===== src/rtl/flag_controller_pkg.sv =====
// Shared types and constants for the status-flag controller and its saved-flag stack.
package flag_controller_pkg;

  localparam int STACK_DEPTH_DEF = 4;

  // Bit positions inside the flag_op request mask.
  localparam int OP_CSET   = 3;
  localparam int OP_CRESET = 2;
  localparam int OP_ZSET   = 1;
  localparam int OP_ZRESET = 0;

  typedef enum logic {
    ST_IDLE = 1'b0,
    ST_SEQ  = 1'b1
  } state_t;

  // Set requests win over reset requests on the same flag.
  function automatic logic [3:0] resolve_mask(input logic [3:0] op);
    logic [3:0] m;
    m = op;
    if (op[OP_CSET]) m[OP_CRESET] = 1'b0;
    if (op[OP_ZSET]) m[OP_ZRESET] = 1'b0;
    return m;
  endfunction

  // One-hot of the highest set bit, which is the next strobe to issue.
  function automatic logic [3:0] first_bit(input logic [3:0] m);
    logic [3:0] f;
    casez (m)
      4'b1???: f = 4'b1000;
      4'b01??: f = 4'b0100;
      4'b001?: f = 4'b0010;
      4'b0001: f = 4'b0001;
      default: f = 4'b0000;
    endcase
    return f;
  endfunction

endpackage


===== src/rtl/flag_stack.sv =====
// Small synchronous LIFO of saved {C,Z} flag pairs; a simultaneous push and pop
// overwrites the top entry after it has been read.
module flag_stack
  import flag_controller_pkg::*;
#(
  parameter int DEPTH = STACK_DEPTH_DEF
) (
  input  logic       clk,
  input  logic       rst,
  input  logic       push,
  input  logic       pop,
  input  logic [1:0] din,
  output logic [1:0] dout,
  output logic [2:0] depth,
  output logic       full,
  output logic       empty
);

  localparam int IW = (DEPTH > 1) ? $clog2(DEPTH) : 1;

  logic [1:0]    mem [DEPTH];
  logic [IW-1:0] top_idx;
  logic [IW-1:0] wr_idx;
  logic          do_pop;
  logic          do_push;

  assign empty   = (depth == 3'd0);
  assign full    = (depth == 3'(DEPTH));
  assign do_pop  = pop & ~empty;
  // A pop in the same cycle frees the slot, so a push onto a full stack still lands.
  assign do_push = push & (~full | do_pop);
  assign top_idx = IW'(depth - 3'd1);
  assign wr_idx  = do_pop ? top_idx : IW'(depth);
  assign dout    = empty ? 2'b00 : mem[top_idx];

  always_ff @(posedge clk) begin
    if (rst) begin
      depth <= '0;
    end else begin
      if (do_push) mem[wr_idx] <= din;
      if (do_push && !do_pop)      depth <= depth + 3'd1;
      else if (do_pop && !do_push) depth <= depth - 3'd1;
    end
  end

endmodule


===== src/rtl/flag_controller.sv =====
// Arbitrates ALU updates, stack restores and set/reset flag requests into registered
// drive for the status register, sequencing multi-bit flag_op masks one strobe per cycle.
module flag_controller
  import flag_controller_pkg::*;
#(
  parameter int STACK_DEPTH = STACK_DEPTH_DEF
) (
  input  logic       clk,
  input  logic       ExternalReset,
  input  logic       alu_upd,
  input  logic       alu_c,
  input  logic       alu_z,
  input  logic [3:0] flag_op,
  input  logic       push,
  input  logic       pop,
  input  logic       sr_c,
  input  logic       sr_z,
  output logic       SRload,
  output logic       Cin,
  output logic       Zin,
  output logic       Cset,
  output logic       Creset,
  output logic       Zset,
  output logic       Zreset,
  output logic       busy,
  output logic [2:0] stack_depth,
  output logic       ovf_err,
  output logic       unf_err,
  output logic       drop_err
);

  state_t     state;
  logic [3:0] pend;
  logic [3:0] mask;
  logic [3:0] first;
  logic [3:0] seq_first;
  logic       has_op;
  logic       stk_pop;
  logic       pop_ok;
  logic [1:0] stk_dout;
  logic       stk_full;
  logic       stk_empty;

  assign has_op    = |flag_op;
  assign mask      = resolve_mask(flag_op);
  assign first     = first_bit(mask);
  assign seq_first = first_bit(pend);
  // Pops are requests and are discarded while busy; pushes are always served.
  assign stk_pop   = pop & ~busy;
  assign pop_ok    = stk_pop & ~stk_empty;

  flag_stack #(.DEPTH(STACK_DEPTH)) u_stack (
    .clk   (clk),
    .rst   (ExternalReset),
    .push  (push),
    .pop   (stk_pop),
    .din   ({sr_c, sr_z}),
    .dout  (stk_dout),
    .depth (stack_depth),
    .full  (stk_full),
    .empty (stk_empty)
  );

  always_ff @(posedge clk) begin
    if (ExternalReset) begin
      state    <= ST_IDLE;
      pend     <= '0;
      busy     <= 1'b0;
      SRload   <= 1'b0;
      Cin      <= 1'b0;
      Zin      <= 1'b0;
      {Cset, Creset, Zset, Zreset} <= 4'b0000;
      ovf_err  <= 1'b0;
      unf_err  <= 1'b0;
      drop_err <= 1'b0;
    end else begin
      SRload <= 1'b0;
      Cin    <= 1'b0;
      Zin    <= 1'b0;
      {Cset, Creset, Zset, Zreset} <= 4'b0000;
      if (push && stk_full && !pop_ok) ovf_err <= 1'b1;

      case (state)
        ST_IDLE: begin
          if (pop) begin
            if (stk_empty) unf_err <= 1'b1;
            else begin
              SRload     <= 1'b1;
              {Cin, Zin} <= stk_dout;
            end
            if (alu_upd || has_op) drop_err <= 1'b1;
          end else if (alu_upd) begin
            SRload <= 1'b1;
            Cin    <= alu_c;
            Zin    <= alu_z;
            if (has_op) drop_err <= 1'b1;
          end else if (has_op) begin
            {Cset, Creset, Zset, Zreset} <= first;
            pend <= mask & ~first;
            if ((mask & ~first) != 4'b0000) begin
              state <= ST_SEQ;
              busy  <= 1'b1;
            end
          end
        end
        ST_SEQ: begin
          if (alu_upd || pop || has_op) drop_err <= 1'b1;
          {Cset, Creset, Zset, Zreset} <= seq_first;
          pend <= pend & ~seq_first;
          // Drop busy together with the last strobe so the next request overlaps it.
          if ((pend & ~seq_first) == 4'b0000) begin
            state <= ST_IDLE;
            busy  <= 1'b0;
          end
        end
        default: begin
          state <= ST_IDLE;
          busy  <= 1'b0;
        end
      endcase
    end
  end

endmodule


===== config.mk =====
export PLATFORM = asap7
export DESIGN_NAME = flag_controller
export DESIGN_NICKNAME = d
export VERILOG_FILES = /design/src/rtl/flag_controller_pkg.sv /design/src/rtl/flag_stack.sv /design/src/rtl/flag_controller.sv
export SDC_FILE = /design/constraint.sdc
export NUM_CORES = 1
export LEC_CHECK = 0
export BUFFER_PORTS_ARGS = -buffer_cell BUFx3_ASAP7_75t_R
export CORE_MARGIN = 1.5
export CORE_UTILIZATION = 51
export CORNER = TC
export DETAILED_ROUTE_END_ITERATION = 7
export PLACE_DENSITY = 0.77
export RECOVER_POWER = 100
export SYNTH_ARGS = -nofsm -noshare
export SYNTH_HDL_FRONTEND = slang
export SYNTH_HIERARCHICAL = 1
export SYNTH_MINIMUM_KEEP_SIZE = 0
export SYNTH_SLANG_ARGS = --single-unit

===== constraint.sdc =====
# times in ps, capacitances in fF
create_clock -name clk -period 200 [get_ports clk]
set_input_delay 20 -clock clk [delete_from_list [all_inputs] [get_ports clk]]
set_output_delay 20 -clock clk [all_outputs]
set_load 5 [all_outputs]

# Word level (Yosys, flattened, before mapping)
# Memories as Yosys holds them, arrays and structs flattened.
# Cells that the tools add are included.
# word_totals
regBits	19
latchBits	0
ramBits	8
romBits	0
in_bits	13
out_inout_bits	14
memories	1
# mem_list
name	words	word_bits	read_ports	rd_ports_with_merged_regs	write_ports	line_no	source
u_stack.mem	4	2	1	0	1	flag_stack.sv:21	logic [1:0] mem [DEPTH];
# classes
addsub	2
n_mul	0
div_mod_pow	0
n_lt_le_gt_ge	0
n_eq_ne	16
shift	0
n_mux	57
n_bitwise	12
reduce_logical	19
# ops
cell	count
2-to-1 mux 1 bit	41
case mux 4 bit (4 select lines)	2
case mux 1 bit (2 select lines)	7
2-to-1 mux 4 bit	3
!= test 3 bit, second input constant	3
bitwise AND 4 bit	2
equality test 4 x 1 -> 1 bit, second input constant	2
!= test 2 bit, second input constant	4
NOT 4 bit	2
case mux 4 bit (2 select lines)	1
equality test 3 x 1 -> 1 bit, second input constant	2
2-to-1 mux 3 bit	2
AND reduction 3 bit	2
AND reduction 5 bit	1
equality test 2 x 1 -> 1 bit, second input constant	2
logical AND 1 bit	4
logical NOT 4 bit	1
!= test 2 x 1 -> 1 bit, second input constant	2
NOT 1 bit	4
AND reduction 4 bit	1
nonzero test 4 bit	1
OR reduction 4 bit	1
adder 3 x 1 -> 3 bit, second input constant	1
bitwise AND 1 bit	3
9 further kinds	12

# Logic depth before layout (Yosys ltp)
# Gate-level depths: netlist of the first run.
# logic_depth
depth_word	11
depth_mapped	8

# Cells and area by module
# The synthesis of the first run kept the hierarchy.
# by_module_without_submodules
module	instances	cells_each	area_per_inst_um2	seq_area_each_um2
flag_stack	1	98	11.577	3.208
flag_controller	1	78	10.089	4.082

# Least setup slack after synthesis of the first run
# Ideal clock, no wire load.
# synth_path
path_kind	register to register
start	reg busy
end	mem u_stack.mem[2][0]
setup_ps	18.1
arrival_ps	204.8
required_ps	181.9
setup_slack_ps	-22.8
stages_incl_launch_ff	7
path_buffers	1
synth_period_minus_slack_ps	222.8
path_cell_list	DFFHQNx1 > AND2x2 > BUFx6f > XNOR2x1 > OR4x1 > NAND2x1 > OA21x2
# synth_via
elab_chain_len	8
# synth_rtl
element	line_no	source
start: declaration	flag_controller.sv:25	output logic busy,
start signal: assignment	flag_controller.sv:68	busy <= 1'b0;
start signal: assignment	flag_controller.sv:102	busy <= 1'b1;
start signal: assignment	flag_controller.sv:113	busy <= 1'b0;
NOT 1 bit (*)	flag_controller.sv:49	assign stk_pop = pop & ~busy;
bitwise AND 1 bit (*)	flag_controller.sv:49	
named net stk_pop	flag_controller.sv:38	logic stk_pop;
bitwise AND 1 bit (*)	flag_stack.sv:29	assign do_pop = pop & ~empty;
bitwise OR 1 bit	flag_stack.sv:31	assign do_push = push & (~full | do_pop);
bitwise AND 1 bit	flag_stack.sv:31	
2-to-1 mux 1 bit	flag_stack.sv:40	if (do_push) mem[wr_idx] <= din;
2-to-1 mux 1 bit	flag_stack.sv:37	if (rst) begin
2-to-1 mux 1 bit (not written as such)	flag_stack.sv:40	
end: declaration	flag_stack.sv:21	
# Mark *: on every way through the listed nets, which the timed path passes. The rest lies on a longest branch.

# Worst setup path in the final report of the first run
# layout_path
start	reg u_stack.depth[1]
end	reg Cin
# layout_via
elab_chain_len	4
# layout_rtl
element	line_no	source
start: declaration	flag_stack.sv:14	output logic [2:0] depth,
start signal: assignment	flag_stack.sv:41	if (do_push && !do_pop) depth <= depth + 3'd1;
start signal: assignment	flag_stack.sv:42	else if (do_pop && !do_push) depth <= depth - 3'd1;
subtractor 3 x 1 -> 3 bit	flag_stack.sv:32	assign top_idx = IW'(depth - 3'd1);
memory read (4 x 2 bit)	-	
named net stk_dout[1]	flag_controller.sv:40	logic [1:0] stk_dout;
2-to-1 mux 1 bit	flag_controller.sv:86	if (stk_empty) unf_err <= 1'b1;
2-to-1 mux 1 bit	flag_controller.sv:85	if (pop) begin
end signal: assignment	flag_controller.sv:89	{Cin, Zin} <= stk_dout;
end signal: assignment	flag_controller.sv:94	Cin <= alu_c;
end: declaration	flag_controller.sv:19	output logic Cin,
# The timed path passes the listed nets, and every way through them passes these cells.
# A chain may end at the register's enable or synchronous reset.

==> results.py, run 1 <==
metrics = {
    "status": {
        "status": "finished with violations",
        "violations": "negative setup slack",
    },
    "setup_path": {
        "slowest_delay_ps": 73,
        "arrival_ps": 260,
        "cpMaxStageDelayCell": "DFFHQNx1",
        "start_kind": "register",
        "criticalPathCategory": "register to register",
        "cp_max_fo": 8,
        "cp_cell_sequence": "BUFx6f > AND3x1 > AO21x1 > AO21x1 > AND3x1 > OA21x2",
        "crit_path_end_kind": "register",
        "crit_required_ps": 242,
    },
    "place": {
        "dp_cells": 258,
        "place_area_um2": 26.1,
        "gp_congestion": 0.491,
        "port_buffers": 26,
        "dp_slack_ps": -9.68,
        "dp_hpwl_um": 342,
    },
    "power": {
        "power_density_nw_per_um2": 13900,
        "ir_drop_uv": 5320,
        "leakagePower_nw": 29.3,
    },
    "timing": {
        "setup_ws_ps": -17.1,
        "hold_violations": 0,
        "period_needed_ps": 217,
        "hold-worst-slack_ps": 3.26,
        "worst_pin_slew_ps": 54.2,
        "finalSetupViolCount": 14,
        "maxSlewViolCount": 0,
        "finalCritPeriodShare": 1.09,
        "rsz0062_at_grt": "yes",
        "finalClockSkew_ps": 4.52,
        "fmax_ghz": 4.61,
        "relSlewSlack": 0.831,
    },
    "logic_synthesis": {
        "synth_ff_type": "DFFHQNx1",
        "ys_warn_count": 33,
        "netlist_area_um2": 21.7,
        "synth_cell_types": 35,
        "synth_nets": 189,
        "synthCells": 176,
        "synth_top_area_frac": 0.336,
        "async_reset_ff_frac": 0,
        "synth_top_cell_by_area": "DFFHQNx1",
        "ys_seq_area_frac": 0.336,
        "synth_area_leaders": "DFFHQNx1 (34%), OA21x2 (7.1%), INVx1 (5.2%)",
        "synth.avg_cell_area_um2": 0.123,
        "ys_seq_elements": 25,
    },
    "floorplanning": {
        "chipHeight_um": 9.52,
        "die_x_um": 9.52,
        "ios": 27,
        "rows": 23,
        "initial_core_util": 0.538,
        "die_area_um2": 90.6,
        "core-area_um2": 40.2,
    },
    "clocking": {
        "htree_levels": 1,
        "cts_buffers": 3,
        "clock_latency_ps": 52,
        "tritoncts": "done",
        "clkTransAtPathRegs_ps": 47,
        "cts-root-buf": "BUFx2",
        "cts_num_sinks": 25,
        "cts_buffer_depth": 2,
    },
    "layout": {
        "post-route-util": 0.716,
        "final_cell_area_um2": 28.8,
        "nets": 247,
        "final_cell_count_no_fill": 279,
        "syn2layout_area_growth_pct": 33.0,
        "drive_gt1_frac": 0.498,
        "diodes": 0,
    },
    "routing": {
        "drt-wirelength-per-cell_um": 1.64,
        "firstDrtPassIters": 2,
        "routed_wl_um": 458,
        "vias": 1764,
        "via_per_inst": 6.32,
        "ant_nets": 0,
        "post-route-drc-count": 0,
        "drt-initial-drc-count": 65,
    },
    "global_route": {
        "grt_pass1_vias": 1670,
        "grtUsageTotal": 0.0617,
        "grt.overflow.total": 0,
        "grt_max_degree": 16,
        "grt_pass1_wl_um": 726,
    },
    "hold_path": {
        "min_path_type": "primary input to register",
    },
    "run": {
        "max-cap-violations": 0,
    },
}
[registers in the layout (all words and copies together) (netlist names)]
register / count
state: 1
unf_err: 1
Creset: 1
SRload: 1
Zset: 1
ovf_err: 1
Zreset: 1
drop_err: 1
Cin: 1
pend: 2
busy: 1
u_stack/depth: 3
u_stack/mem: 8
Cset: 1
Zin: 1
[cell families after synthesis]
| logic type | Yosys count | share of synthesized area |
|---|---|---|
| compound gates | 44 | 0.240 |
| xor+xnor | 3 | 0.0229 |
| fa+ha+maj | 1 | 0.00673 |
| buf+inv | 41 | 0.121 |
| flops | 25 | 0.336 |
| simple gates | 62 | 0.273 |
[synth_stat cells (2+ instances only)]
library cell / count
OA21x2: 15
OR4x1: 4
OA31x2: 4
OA211x2: 4
DFFHQNx1: 25
NOR2x2: 2
NAND2x1: 10
BUFx6f: 5
BUFx2: 2
AO221x1: 2
OR3x1: 7
NOR2x1: 4
AND3x1: 11
AOI21x1: 3
INVx1: 26
INVx3: 2
AND2x2: 10
INVx2: 3
AO21x1: 10
AND5x1: 2
AO32x1: 2
AND4x1: 9
BUFx3: 2
[power by group]
part | leakage [nW] | switching (mW) | total (mW) | internal [mW]
Clock | 0.921 | 0.0488 | 0.114 | 0.0650
Sequential | 5.56 | 0.00558 | 0.170 | 0.164
Combinational | 22.8 | 0.0556 | 0.116 | 0.0605
[placed cells by master, fill, tap and decap left out, drive strengths merged]
cell type,count
AO21,10
AO221,2
NOR2,6
OA211,4
NAND3,1
OR5,1
AOI21,3
OA21,15
OA31,4
OR3,7
OR4,4
AND3,12
AND5,2
AOI22,1
AND4,9
AO32,2
INV,31
OAI21,1
AND2,10
XOR2,1
XNOR2,2
AO33,1
AOI211,1
BUF,67
MAJ,1
NAND2,10
DFFHQN,25
[final cells by class]
type                            instances  area (um^2)
Inverter                               31         1.55
Tap cell                               46         1.34
Multi-Input combinational cell        110         12.0
Fill cell                             205         11.4
Timing Repair Buffer                   63         5.99
Sequential cell                        25         7.29
Clock buffer                            4        0.656
[critical path, delay by kind of cell (launching register included)]
| family | cells | cell delay, ps |
|---|---|---|
| AOI/OAI and AO/OA | 3 | 56 |
| buffers and inverters | 1 | 27 |
| and+or+nand+nor | 2 | 50 |
| DFF | 1 | 73 |
[per-stage QoR]
stage | setup TNS, ps | power, mW
after global placement | -48.4 | 0.276
after detailed placement | -69.1 | 0.278
after CTS | -105 | 0.394
after global routing | -208 | 0.409
final | -123 | 0.400
after floorplan | -119 | 0.254
[path summary, 6_finish.rpt]
check                           startpoint                     endpoint  slack (ps)  depth (start not counted)
max          u_stack/depth[1]$_SDFFE_PP0P_               Cin$_SDFF_PP0_         -17                          6
min reg2reg    u_stack/mem[0][0]$_DFFE_PP_  u_stack/mem[0][0]$_DFFE_PP_          64                          2
max reg2reg  u_stack/depth[1]$_SDFFE_PP0P_               Cin$_SDFF_PP0_         -17                          6
min                          ExternalReset            busy$_SDFFE_PP0P_           3                          4
[timing repair]
| item | 4_1_cts | 5_1_grt |
|---|---|---|
| resized for setup | 16 | 14 |
| hold endpoints to repair | 10 | 2 |
| hold buffers | 10 | 2 |
| setup endpoints to repair | 14 | 19 |
| gates cloned | 0 | 0 |
| setup buffers | 3 | 2 |
| pin swaps | 5 | 11 |
[routing by layer]
layer | vias to the layer above | GRT usage | wire length [um]
M1 | 719 | - | -
M2 | 919 | 0.128 | 170
M3 | 103 | 0.133 | 233
M4 | 23 | 0.0169 | 34
M5 | 0 | 0.0208 | 20
M6 | 0 | 0 | 0
M7 | - | 0 | 0
No activity file was read; power rests on OpenSTA's default activity.
==> inputs of run 2 (changes only) <==
--- a/config.mk
+++ b/config.mk
@@ -10,7 +10,7 @@
 export CORE_UTILIZATION = 51
 export CORNER = TC
 export DETAILED_ROUTE_END_ITERATION = 7
-export PLACE_DENSITY = 0.77
+export PLACE_DENSITY = 0.86
 export RECOVER_POWER = 100
 export SYNTH_ARGS = -nofsm -noshare
 export SYNTH_HDL_FRONTEND = slang
==> results.py, run 2 (synthesis gave the netlist of run 1 again) <==
metrics = {
    "routing": {
        "firstDrtPassIters": 3,
        "drt-wirelength-per-cell_um": 1.70,
        "drt-initial-drc-count": 64,
        "ant_nets": 0,
        "post-route-drc-count": 0,
        "vias": 1863,
        "routed_wl_um": 477,
        "via_per_inst": 6.65,
    },
    "floorplanning": {
        "die_x_um": 9.52,
        "chipHeight_um": 9.52,
        "initial_core_util": 0.538,
        "die_area_um2": 90.6,
        "rows": 23,
        "core-area_um2": 40.2,
        "ios": 27,
    },
    "timing": {
        "rsz0062_at_grt": "yes",
        "period_needed_ps": 218,
        "finalCritPeriodShare": 1.09,
        "worst_pin_slew_ps": 55.2,
        "fmax_ghz": 4.59,
        "hold_violations": 0,
        "finalSetupViolCount": 16,
        "maxSlewViolCount": 0,
        "setup_ws_ps": -18.0,
        "relSlewSlack": 0.828,
        "finalClockSkew_ps": 3.20,
    },
    "power": {
        "ir_drop_uv": 5770,
        "power_density_nw_per_um2": 13800,
        "leakagePower_nw": 29.4,
    },
    "layout": {
        "regMostFlops": "u_stack/mem",
        "syn2layout_area_growth_pct": 33.9,
        "final_cell_count_no_fill": 280,
        "largest_reg_flops": 8,
        "final_cell_area_um2": 29.0,
        "nets": 248,
        "final_common_cell": "BUFx3",
        "reg_top3": "u_stack/mem: 8 flops, u_stack/depth: 3 flops, pend: 2 flops",
        "mostFrequentLayoutCells": "BUFx3 (29), DFFHQNx1 (25), INVx1 (25)",
        "diodes": 0,
        "drive_gt1_frac": 0.504,
    },
    "hold_path": {
        "hold-path-cell-count": 3,
        "min_path_type": "primary input to register",
    },
    "run": {
        "max-cap-violations": 0,
    },
    "clocking": {
        "cts_buffer_depth": 2,
        "cts-root-buf": "BUFx2",
        "htree_levels": 1,
        "cts_num_sinks": 25,
        "clkTransAtPathRegs_ps": 45,
        "cts_buffers": 3,
        "clock_latency_ps": 51,
        "tritoncts": "done",
    },
    "setup_path": {
        "criticalPathCategory": "register to register",
        "arrival_ps": 260,
        "slowest_delay_ps": 70,
        "cp_max_fo": 9,
        "rr_worst_depth": 5,
        "crit_required_ps": 242,
        "crit_path_end_kind": "register",
        "cp_cell_sequence": "BUFx3 > OR3x1 > OA31x2 > NOR2x1 > OA21x2",
        "cpMaxStageDelayCell": "DFFHQNx1",
        "ff2ff_setup_slack_ps": -18,
        "start_kind": "register",
    },
    "global_route": {
        "grt.overflow.total": 0,
        "grt_pass1_vias": 1687,
        "grt_pass1_wl_um": 749,
        "grtUsageTotal": 0.0643,
        "grt_max_degree": 16,
    },
    "place": {
        "port_buffers": 26,
        "dp_hpwl_um": 330,
        "gp_congestion": 0.483,
        "place_area_um2": 25.9,
        "dp_cells": 257,
    },
    "status": {
        "status": "finished with violations",
        "violations": "negative setup slack",
    },
}
-- run 2: through the flow --
stage | util | hold slack (ps) | power (mW) | setup TNS, ps | worst slack (ps)
after floorplan | - | 14.7 | 0.254 | -119 | -22.1
after global placement | 0.644 | 36.0 | 0.275 | -70.0 | -9.10
after detailed placement | 0.644 | 36.2 | 0.276 | -99.3 | -10.9
final | 0.721 | 2.59 | 0.400 | -173 | -18.0
after global routing | 0.721 | 0.213 | 0.410 | -254 | -21.8
after CTS | 0.708 | 2.22 | 0.396 | -159 | -15.2
-- run 2: final cells by class --
| class | instances | area (um^2) |
|---|---|---|
| Tap cell | 46 | 1.34 |
| Inverter | 31 | 1.53 |
| Clock buffer | 4 | 0.656 |
| Fill cell | 192 | 11.2 |
| Timing Repair Buffer | 64 | 6.08 |
| Multi-Input combinational cell | 110 | 12.1 |
| Sequential cell | 25 | 7.29 |
-- run 2: critical path: cells and delay by family (launching register included) --
kind / cells / cell delay [ps]
DFF: 1 / 70
AOI/OAI and AO/OA: 2 / 55
and+or+nand+nor: 2 / 48
buffers and inverters: 1 / 35
-- run 2: worst paths after layout --
kind | start | to
worst max-delay path | u_stack/depth[1]$_SDFFE_PP0P_ | u_stack/mem[3][0]$_DFFE_PP_
worst min-delay path | flag_op[2] | Creset$_SDFF_PP0_
worst max register to register | u_stack/depth[1]$_SDFFE_PP0P_ | u_stack/mem[3][0]$_DFFE_PP_
worst min register to register | u_stack/mem[0][1]$_DFFE_PP_ | u_stack/mem[0][1]$_DFFE_PP_
-- run 2: timing repair --
item,4_1_cts,5_1_grt
hold endpoints to repair,11,0
hold buffers,10,0
setup buffers,6,3
setup endpoints to repair,16,18
resized for setup,20,10
pin swaps,4,6
-- run 2: power breakdown --
part           switching [mW]  leakage, nW  total (mW)  internal (mW)
logic                  0.0557         22.9       0.117         0.0614
registers             0.00611         5.56       0.171          0.164
clock network          0.0474        0.921       0.112         0.0650
-- run 2: metal layers --
layer	up-vias	share of wire	track usage	routed length (um)
M5	0	0.040	0.0180	19
M1	723	-	-	-
M3	141	0.49	0.133	234
M4	23	0.11	0.0251	53
M2	976	0.35	0.135	169
M7	-	0	0	0
M6	0	0	0	0
==> inputs of run 3 (changes only) <==
--- a/config.mk
+++ b/config.mk
@@ -6,8 +6,10 @@
 export NUM_CORES = 1
 export LEC_CHECK = 0
 export BUFFER_PORTS_ARGS = -buffer_cell BUFx3_ASAP7_75t_R
+export CELL_PAD_IN_SITES_DETAIL_PLACEMENT = 0
+export CELL_PAD_IN_SITES_GLOBAL_PLACEMENT = 1
 export CORE_MARGIN = 1.5
-export CORE_UTILIZATION = 51
+export CORE_UTILIZATION = 40
 export CORNER = TC
 export DETAILED_ROUTE_END_ITERATION = 7
 export PLACE_DENSITY = 0.86
==> constraint.sdc (replaced) <==
# times in ps, capacitances in fF
create_clock -name clk -period 200 [get_ports clk]
set_input_delay 50 -clock clk [delete_from_list [all_inputs] [get_ports clk]]
set_output_delay 50 -clock clk [all_outputs]
set_load 5 [all_outputs]
==> results.py, run 3 (synthesis gave the netlist of run 1 again) <==
metrics = {
    "status": {
        "status": "finished with violations",
        "violations": "negative setup slack",
    },
    "setup_path": {
        "start_kind": "register",
        "criticalPathCategory": "register to primary output",
        "arrival_ps": 185,
        "cp_max_fo": 2,
        "crit_required_ps": 150,
        "crit_path_end_kind": "primary output",
    },
    "timing": {
        "hold-worst-slack_ps": 10.6,
        "setup_ws_ps": -34.8,
        "period_needed_ps": 235,
        "finalSetupViolCount": 20,
        "finalClockSkew_ps": 5.96,
        "relSlewSlack": 0.834,
        "fmax_ghz": 4.26,
        "finalCritPeriodShare": 1.17,
        "hold_violations": 0,
        "worst_pin_slew_ps": 53.2,
        "rsz0062_at_grt": "yes",
        "maxSlewViolCount": 0,
    },
    "global_route": {
        "grt.overflow.total": 0,
        "grt_max_degree": 17,
        "grtUsageTotal": 0.0480,
        "grt_pass1_wl_um": 693,
        "grt_pass1_vias": 1513,
    },
    "clocking": {
        "htree_levels": 1,
        "clock_latency_ps": 53,
        "cts_buffer_depth": 2,
        "cts_buffers": 3,
        "tritoncts": "done",
        "clkTransAtPathRegs_ps": 50,
        "postCtsHoldBufs": 0,
        "cts-root-buf": "BUFx2",
        "cts_num_sinks": 25,
    },
    "layout": {
        "nets": 256,
        "post-route-util": 0.588,
        "final_common_cell": "BUFx3",
        "diodes": 0,
        "final_cell_area_um2": 30.3,
        "mostFrequentLayoutCells": "BUFx3 (56), DFFHQNx1 (25), INVx1 (25)",
        "drive_gt1_frac": 0.525,
        "regMostFlops": "u_stack/mem",
        "reg_top3": "u_stack/mem: 8 flops, u_stack/depth: 3 flops, pend: 2 flops",
        "largest_reg_flops": 8,
        "syn2layout_area_growth_pct": 39.9,
    },
    "place": {
        "dp_hpwl_um": 326,
        "gp_congestion": 0.505,
        "place_area_um2": 27.1,
        "port_buffers": 26,
        "dp_slack_ps": -16.8,
    },
    "routing": {
        "routed_wl_um": 448,
        "post-route-drc-count": 0,
        "vias": 1769,
        "via_per_inst": 6.02,
        "firstDrtPassIters": 3,
        "drt-initial-drc-count": 15,
        "ant_nets": 0,
        "drt-wirelength-per-cell_um": 1.52,
    },
    "power": {
        "fin_total_pwr_mw": 0.369,
        "leakagePower_nw": 32.3,
        "ir_drop_uv": 3580,
        "power_density_nw_per_um2": 12200,
    },
    "floorplanning": {
        "core-area_um2": 51.6,
        "rows": 26,
        "initial_core_util": 0.420,
        "chipHeight_um": 10.4,
        "die_x_um": 10.4,
        "die_area_um2": 107,
        "ios": 27,
    },
    "run": {
        "max-cap-violations": 0,
    },
    "hold_path": {
        "min_path_type": "primary input to register",
    },
}
## run 3: worst paths after layout
path | start | slack (ps) | cells after the start | endpoint
setup / recovery | u_stack/depth[0]$_SDFFE_PP0P_ | -35 | 4 | stack_depth[0]
hold / removal | flag_op[3] | 11 | 2 | Cset$_SDFF_PP0_
setup reg to reg | u_stack/depth[0]$_SDFFE_PP0P_ | -33 | 6 | u_stack/mem[2][1]$_DFFE_PP_
hold reg to reg | u_stack/mem[2][0]$_DFFE_PP_ | 65 | 2 | u_stack/mem[2][0]$_DFFE_PP_
## run 3: what timing repair did
item / CTS / global route
setup buffers: 14 / 5
cloned: 0 / 0
resized for setup: 26 / 7
pin swaps: 19 / 6
endpoints found under the setup margin: 21 / 26
## run 3: worst max-delay path: stages (launching register included)
cell	delay, ps
DFFHQNx1	66
BUFx6f	24
INVx5	7
BUFx6f	16
BUFx12f	17
## run 3: cell type report
class                           count  area (um^2)
Sequential cell                    25         7.29
Clock buffer                        3        0.219
Multi-Input combinational cell    110         12.2
Clock inverter                      1        0.117
Tap cell                           52         1.52
Timing Repair Buffer               72         7.39
Fill cell                         254         21.2
Inverter                           31         1.60
## run 3: power breakdown
part           switching (mW)  internal, mW
combinational          0.0577        0.0702
clock                  0.0512        0.0194
sequential            0.00575         0.164
total                   0.115         0.254
## run 3: per-stage QoR
step	instances	TNS, ps
global route	294	-555
detailed placement	271	-153
CTS	289	-405
floorplan	176	-163
global placement	271	-142
finish	294	-430
## run 3: routing by layer
metal | GRT usage | vias up | wire [um]
M7 | 0 | - | 0
M6 | 0 | 0 | 0
M5 | 0.0149 | 0 | 11
M4 | 0.0166 | 11 | 35
M3 | 0.0874 | 79 | 210
M2 | 0.115 | 941 | 190
M1 | - | 738 | -
